### src/rtl/rvl_mbox_responder.sv
// rtl/rvl_mbox_responder.sv - user-clock mailbox responder executing debugger register commands
module rvl_mbox_responder #(
    parameter int ADDR_WIDTH = 16,
    parameter int DATA_WIDTH = 32,
    parameter int POLL_DIV   = 256,
    parameter int TIMEOUT    = 1024,
    parameter int BUF_BASE   = 16
) (
    input  logic                  usr_clk,
    input  logic                  usr_rst_n,
    output logic                  usr_ce,
    output logic                  usr_we,
    output logic [ADDR_WIDTH-1:0] usr_addr,
    output logic [DATA_WIDTH-1:0] usr_wdata,
    input  logic [DATA_WIDTH-1:0] usr_rdata,
    output logic                  reg_req,
    output logic                  reg_we,
    output logic [DATA_WIDTH-1:0] reg_addr,
    output logic [DATA_WIDTH-1:0] reg_wdata,
    input  logic                  reg_ack,
    input  logic [DATA_WIDTH-1:0] reg_rdata,
    output logic                  busy
);

    typedef enum logic [3:0] {
        S_IDLE, S_RD_CMD, S_CHK_CMD, S_RD_BASE, S_CAP_BASE, S_RD_BUF,
        S_CAP_BUF, S_BUS, S_WR_BUF, S_WR_STAT, S_CLR_CMD
    } state_t;

    // RD_CMD and CHK_CMD are part of the poll period, so the idle reload is shortened by two.
    localparam int POLL_RELOAD = (POLL_DIV >= 3) ? POLL_DIV - 3 : 0;

    state_t                state_q, state_d;
    logic [31:0]           poll_q, poll_d;
    logic [31:0]           wait_q, wait_d;
    logic [DATA_WIDTH-1:0] cmd_q, cmd_d;
    logic                  err_q, err_d;
    logic                  busy_q, busy_d;
    logic [7:0]            idx_q, idx_d;
    logic [DATA_WIDTH-1:0] addr_q, addr_d;
    logic [DATA_WIDTH-1:0] wdata_q, wdata_d;
    logic                  we_q, we_d;
    logic [DATA_WIDTH-1:0] rdata_q, rdata_d;

    logic [ADDR_WIDTH-1:0] buf_addr;
    logic                  last_item;
    logic [2:0]            opcode;

    assign buf_addr  = ADDR_WIDTH'(BUF_BASE) + ADDR_WIDTH'(idx_q);
    assign last_item = ((idx_q + 8'd1) == cmd_q[7:0]);
    assign opcode    = usr_rdata[30:28];

    assign busy      = busy_q;
    assign reg_we    = we_q;
    assign reg_addr  = addr_q;
    assign reg_wdata = wdata_q;

    always_ff @(posedge usr_clk or negedge usr_rst_n) begin
        if (!usr_rst_n) begin
            state_q <= S_IDLE;
            poll_q  <= 32'(POLL_DIV - 1);
            wait_q  <= '0;
            cmd_q   <= '0;
            err_q   <= 1'b0;
            busy_q  <= 1'b0;
            idx_q   <= '0;
            addr_q  <= '0;
            wdata_q <= '0;
            we_q    <= 1'b0;
            rdata_q <= '0;
        end else begin
            state_q <= state_d;
            poll_q  <= poll_d;
            wait_q  <= wait_d;
            cmd_q   <= cmd_d;
            err_q   <= err_d;
            busy_q  <= busy_d;
            idx_q   <= idx_d;
            addr_q  <= addr_d;
            wdata_q <= wdata_d;
            we_q    <= we_d;
            rdata_q <= rdata_d;
        end
    end

    always_comb begin
        state_d   = state_q;
        poll_d    = poll_q;
        wait_d    = wait_q;
        cmd_d     = cmd_q;
        err_d     = err_q;
        busy_d    = busy_q;
        idx_d     = idx_q;
        addr_d    = addr_q;
        wdata_d   = wdata_q;
        we_d      = we_q;
        rdata_d   = rdata_q;
        usr_ce    = 1'b0;
        usr_we    = 1'b0;
        usr_addr  = '0;
        usr_wdata = '0;
        reg_req   = 1'b0;

        case (state_q)
            S_IDLE: begin
                if (poll_q == 32'd0) state_d = S_RD_CMD;
                else                 poll_d  = poll_q - 32'd1;
            end
            S_RD_CMD: begin
                usr_ce  = 1'b1;
                state_d = S_CHK_CMD;
            end
            S_CHK_CMD: begin
                cmd_d = usr_rdata;
                idx_d = '0;
                err_d = 1'b0;
                if (!usr_rdata[31]) begin
                    poll_d  = 32'(POLL_RELOAD);
                    state_d = S_IDLE;
                end else if (opcode != 3'd1 && opcode != 3'd2) begin
                    err_d   = 1'b1;
                    state_d = S_WR_STAT;
                end else begin
                    busy_d  = 1'b1;
                    we_d    = (opcode == 3'd1);
                    state_d = S_RD_BASE;
                end
            end
            S_RD_BASE: begin
                usr_ce   = 1'b1;
                usr_addr = ADDR_WIDTH'(1);
                state_d  = S_CAP_BASE;
            end
            S_CAP_BASE: begin
                addr_d = usr_rdata;
                wait_d = '0;
                if (cmd_q[7:0] == 8'd0) state_d = S_WR_STAT;
                else if (we_q)          state_d = S_RD_BUF;
                else                    state_d = S_BUS;
            end
            S_RD_BUF: begin
                usr_ce   = 1'b1;
                usr_addr = buf_addr;
                state_d  = S_CAP_BUF;
            end
            S_CAP_BUF: begin
                wdata_d = usr_rdata;
                wait_d  = '0;
                state_d = S_BUS;
            end
            S_BUS: begin
                reg_req = 1'b1;
                if (reg_ack) begin
                    if (we_q) begin
                        idx_d   = idx_q + 8'd1;
                        addr_d  = addr_q + 1'b1;
                        state_d = last_item ? S_WR_STAT : S_RD_BUF;
                    end else begin
                        rdata_d = reg_rdata;
                        state_d = S_WR_BUF;
                    end
                end else if (wait_q == 32'(TIMEOUT - 1)) begin
                    // Abandon the rest of the burst; idx_q still counts only acked items.
                    err_d   = 1'b1;
                    state_d = S_WR_STAT;
                end else begin
                    wait_d = wait_q + 32'd1;
                end
            end
            S_WR_BUF: begin
                usr_ce    = 1'b1;
                usr_we    = 1'b1;
                usr_addr  = buf_addr;
                usr_wdata = rdata_q;
                idx_d     = idx_q + 8'd1;
                addr_d    = addr_q + 1'b1;
                wait_d    = '0;
                state_d   = last_item ? S_WR_STAT : S_BUS;
            end
            S_WR_STAT: begin
                usr_ce           = 1'b1;
                usr_we           = 1'b1;
                usr_addr         = ADDR_WIDTH'(2);
                usr_wdata[31:0]  = {1'b1, err_q, 6'b0, cmd_q[23:16], 8'b0, idx_q};
                state_d          = S_CLR_CMD;
            end
            S_CLR_CMD: begin
                usr_ce        = 1'b1;
                usr_we        = 1'b1;
                usr_wdata     = cmd_q;
                usr_wdata[31] = 1'b0;
                busy_d        = 1'b0;
                poll_d        = 32'(POLL_RELOAD);
                state_d       = S_IDLE;
            end
            default: state_d = S_IDLE;
        endcase
    end

endmodule

### config.mk
export PLATFORM = ihp-sg13g2
export DESIGN_NAME = rvl_mbox_responder
export DESIGN_NICKNAME = d
export VERILOG_FILES = /design/src/rtl/rvl_mbox_responder.sv
export SDC_FILE = /design/constraint.sdc
export NUM_CORES = 1
export LEC_CHECK = 0
export BUFFER_PORTS_ARGS = -buffer_cell sg13g2_buf_2
export CORE_ASPECT_RATIO = 1.1
export CORE_MARGIN = 24
export CORE_UTILIZATION = 44
export DETAILED_ROUTE_END_ITERATION = 6
export PLACE_DENSITY = 0.73
export SYNTH_ARGS = -nofsm -noshare
export SYNTH_HDL_FRONTEND = slang
export SYNTH_SLANG_ARGS = --single-unit
### constraint.sdc
create_clock -name usr_clk -period 1.7 [get_ports usr_clk]
set_clock_uncertainty 0.1 [all_clocks]
set_input_delay 0.17 -clock usr_clk [delete_from_list [all_inputs] [get_ports usr_clk]]
set_output_delay 0.17 -clock usr_clk [all_outputs]
set_load 0.005 [all_outputs]
# Word level (Yosys, flattened, before mapping)
# Cells that the tools add are included.
# op_classes
n_addsub	5
eq_ne	26
n_mux	36
bitwise	2
reduce_logical	23
# op_table
cell	count
32-bit case mux with 3 select lines	3
32-bit two-way mux	6
32-bit by 1-bit adder with 32-bit output, second input constant	2
32-bit case mux with 2 select lines	1
4-bit case mux with 10 select lines	1
4-bit two-way mux	9
32-bit by 10-bit == test with 1-bit output, second input constant	1
32-bit zero test	1
32-bit by 1-bit subtractor with 32-bit output, second input constant	1
9-bit case mux with 3 select lines	1
8-bit case mux with 3 select lines	1
3-bit AND reduction	8
2-bit inequality test, second input constant	10
4-bit by 3-bit == test with 1-bit output, second input constant	4
8-bit two-way mux	2
4-bit == test, second input constant	3
5-bit by 8-bit adder with 9-bit output, first input constant	1
1-bit two-way mux	9
3-bit nonzero test	3
8-bit by 1-bit adder with 8-bit output, second input constant	1
4-bit by 2-bit == test with 1-bit output, second input constant	2
8-bit == test	1
8-bit zero test	1
2-bit nonzero test	3
other kinds (14)	17
# totals
reg_bits	206
inputBits	67

# Logic depth before layout (Yosys ltp)
# depth
ltp_word	6
ltp_mapped	10
depth_no_buf	7

# Worst setup path after synthesis
# OpenSTA, ideal clock, no wires.
# synth_timing
path_kind	reg2reg
start	register wait_q[0]
end	register state_q[1]
setup_ns	0.127
t_arrival_ns	1.254
required_time_ns	1.473
path_slack_ns	0.219
path_stages_with_launch	11
path_cell_list	dfrbpq_1 buf_4 nand4_1 buf_4 nor4_1 and4_1 buf_2 nor2_2 buf_4 nor4_1 o21ai_1
# synth_via
elab_chain_len	3
# synth_lines
element	line_no	text
start: declaration	35	logic [31:0] wait_q, wait_d;
start signal: assignment	74	wait_q <= wait_d;
32-bit by 10-bit == test with 1-bit output	162	end else if (wait_q == 32'(TIMEOUT - 1)) begin
3-bit inequality test (no source line)	n/a	
2-bit AND reduction (no source line)	n/a	
end signal: assignment	72	state_q <= state_d;
end: declaration	33	state_t state_q, state_d;
# Every way passes these cells.
# A chain may end at the register's enable or synchronous reset.

# Worst setup path in the final report
# layout_timing
start	register state_q[3]
end	output port usr_addr[8]
# layout_via
elab_chain_len	3
# layout_lines
element	line_no	text
4-bit == test / 4-bit by 3-bit == test with 1-bit output (equally long branches)	104	case (state_q)
2-bit OR reduction (no source line)	n/a	
9-bit case mux with 3 select lines (*)	104	
end: declaration	13	output logic [ADDR_WIDTH-1:0] usr_addr,
# Every way passes the cells marked *; elsewhere a longest branch is shown, timed or not.

==> flow_summary.json <==
{
  "synth_warnings": 1,
  "hp-class": "input port to register",
  "numCtsBuffers": 31,
  "cts_root_buffer": "buf_8",
  "dieHeight_um": 272,
  "mostFrequentLayoutCells": "buf_2, dfrbpq_1, buf_1, o21ai_1, mux2_1",
  "grt_pass1_vias": 10100,
  "die_w_um": 252,
  "clk_pin_slew_ns": 0.03,
  "htree_levels": 2,
  "slew_headroom_pct": 84.2,
  "num-fill-cells": 2312,
  "route.metal3.wl_um": 20700,
  "crit_slowest_cell": "dfrbpq_2",
  "grt_max_degree": 9,
  "drive_gt1_share_pct": 19.4,
  "grt_overflow": 0,
  "first_iter_violations": 636,
  "finalNonFillerCells": 1540,
  "crit_path_start_kind": "register",
  "hpwl_um": 36100,
  "synth_ff_type": "dfrbpq_1",
  "dr_wl_metal4_um": 2050,
  "crit_required_ns": 1.43,
  "setup_ws_ns": 0.0897,
  "ant_nets": 0,
  "critPathMostFrequentCell": "buf_2",
  "num_antenna_cells": 0,
  "place_area_sq_mm": 0.0221,
  "fmax_ghz": 0.621,
  "dieArea_sq_mm": 0.0685,
  "drv_fanout": 0,
  "min_period_ns": 1.61,
  "drc": 0,
  "rsz0062_at_grt": "yes",
  "ys_ff_latch": 206,
  "syn_to_final_growth_pct": 24.5,
  "antenna_found_initial": 0,
  "path_max_fanout": 7,
  "syn_avg_cell_area_sq_um": 17.0,
  "synth_cell_type_count": 35,
  "clock_path_buffers": 3,
  "hold_violations": 0,
  "cts_tree": "built",
  "arrival_ns": 1.34,
  "critPathKind": "register to primary output",
  "max_stage_delay_ns": 0.23,
  "grt_pass1_wl_um": 71900,
  "num_rows": 58,
  "final_area_sq_mm": 0.0250,
  "grt_use_total_pct": 8.99,
  "dpl.cell_count": 1417,
  "core_sq_mm": 0.0446,
  "critPathCaptureType": "primary output",
  "numPortBuffers": 176,
  "place_ws_ns": 0.0460,
  "firstDrtPassIters": 5,
  "clkLatencyLatePin_ns": 0.30,
  "cts_sinks": 206,
  "wl_um": 48100,
  "viasPerCell": 6.60,
  "synth_area_sq_mm": 0.0201,
  "ys_seq_area_share_pct": 50.2,
  "final_max_slew_viol_count": 0,
  "post-route-util_pct": 56.0,
  "nWellTaps": 0,
  "nNetsFinal": 1606,
  "ir_drop_v": 0.00884,
  "start_util_pct": 45.0,
  "crit_chain": "buf_2, nand2b_2, o21ai_1, buf_2, nor2b_2, and3_1, buf_2",
  "worst_pin_slew_ns": 0.396,
  "cap_viol_max_count": 0,
  "mostFrequentLayoutCell": "buf_2",
  "post_drt_wl_per_cell_um": 31.2,
  "setup_viol": 0,
  "p_leak_nw": 1420,
  "outcome": "finished, final reports clean",
  "syn_inst": 1183,
  "fin_crit_sh_pct": 94.7,
  "gp_congestion": 0.578,
  "power_density_mw_per_mm2": 438,
  "wl_metal2_um": 25300,
  "io-pin-count": 184,
  "route.vias.total": 10200
}
-- area by class of cell --
type	instances	area, sq um	area share, %
flip-flops and latches	206	10100	40.4
multi-input cells	795	8720	34.9
repair buffers	435	4380	17.5
clock buffers	33	1390	5.55
inverters	63	350	1.40
tie cells	7	50.8	0.203
clock inverters	1	7.26	0.0290
-- cell usage after synthesis (2+ instances only) --
library cell / count / area share (%)
or2_1: 11 / 0.50
and4_1: 17 / 1.2
buf_2: 38 / 1.7
nand2_2: 2 / 0.11
xnor2_1: 14 / 1.0
nor3_2: 4 / 0.33
a221oi_1: 9 / 0.65
a21oi_1: 61 / 2.8
nor4_2: 5 / 0.54
nor2b_1: 10 / 0.45
nor3_1: 36 / 1.6
buf_8: 3 / 0.35
and3_1: 12 / 0.76
or4_1: 2 / 0.14
nand4_1: 26 / 1.4
or3_1: 3 / 0.19
o21ai_1: 108 / 4.9
nand3b_1: 5 / 0.32
buf_4: 5 / 0.36
xor2_1: 3 / 0.22
nand2_1: 80 / 2.9
nor4_1: 27 / 1.5
nand3_1: 38 / 1.7
a21o_1: 35 / 2.2
mux2_1: 107 / 9.7
a22oi_1: 50 / 2.7
nor2_1: 75 / 2.7
nand2b_1: 19 / 0.86
and2_1: 35 / 1.6
dfrbpq_1: 206 / 50
inv_1: 62 / 1.7
buf_1: 72 / 2.6
-- kinds of logic after synthesis --
family | synth area share [%]
AOI/OAI and AO/OA | 13.2
xor gates and xnor gates | 1.23
buffers and inverters | 6.75
DFF | 50.2
muxes | 9.67
other | 0.0361
and+or+nand+nor | 18.9
-- registers in the layout, summed over array words and instances (netlist names) --
signal / flops
poll_q: 32
rdata_q: 32
reg_addr: 32
reg_wdata: 32
wait_q: 32
cmd_q: 31
idx_q: 8
state_q: 4
busy: 1
err_q: 1
reg_we: 1
-- layer usage --
layer	up-vias	part of all wire, %	global-route usage, %
Metal2	4778	53	22.8
Metal5	-	0.037	0
Metal4	4	4.3	0.0445
Metal1	5027	-	-
Metal3	351	43	14.0
-- path summary, 6_finish.rpt --
| kind | start | endpoint | slack [ns] | depth (start not counted) |
|---|---|---|---|---|
| max reg2reg | reg_addr[0] | reg_addr[27] | 0.09 | 7 |
| min | usr_rdata[28] | reg_wdata[28] | 0.03 | 2 |
| min in group asynchronous | usr_rst_n | cmd_q[2] | 0.21 | 2 |
| max in group asynchronous | usr_rst_n | reg_addr[16] | 0.82 | 3 |
| max | state_q[3] | usr_addr[8] | 0.09 | 7 |
| min reg2reg | poll_q[31] | poll_q[31] | 0.18 | 2 |
-- per-stage QoR --
step | TNS [ns] | hold slack [ns] | total power [mW]
floorplan | 0 | 0.152 | 6.68
global placement | 0 | 0.171 | 6.88
detailed placement | 0 | 0.173 | 6.89
CTS | 0 | 0.00222 | 11.0
global route | -0.0388 | 0.00974 | 11.2
finish | 0 | 0.0320 | 11.0
-- report_power, final --
| group | internal, mW | switching [mW] |
|---|---|---|
| sequential | 6.52 | 0.0372 |
| combinational | 0.211 | 0.180 |
| clock | 2.60 | 1.41 |
-- repair_timing --
action                                  CTS  global route
hold buffers                             62             1
resized for setup                        20            30
setup buffers                             2            26
pin swaps                                 1            18
hold endpoints to repair                 90             1
cloned                                    0             0
endpoints found under the setup margin   40            73
-- critical path, delay by kind of cell, from the launching register on --
family	cells	cell delay [ns]
DFF	1	0.23
buffers and inverters	3	0.34
AOI/OAI and AO/OA	1	0.12
and+or+nand+nor	3	0.35
No activity file was read; power rests on OpenSTA's default activity.
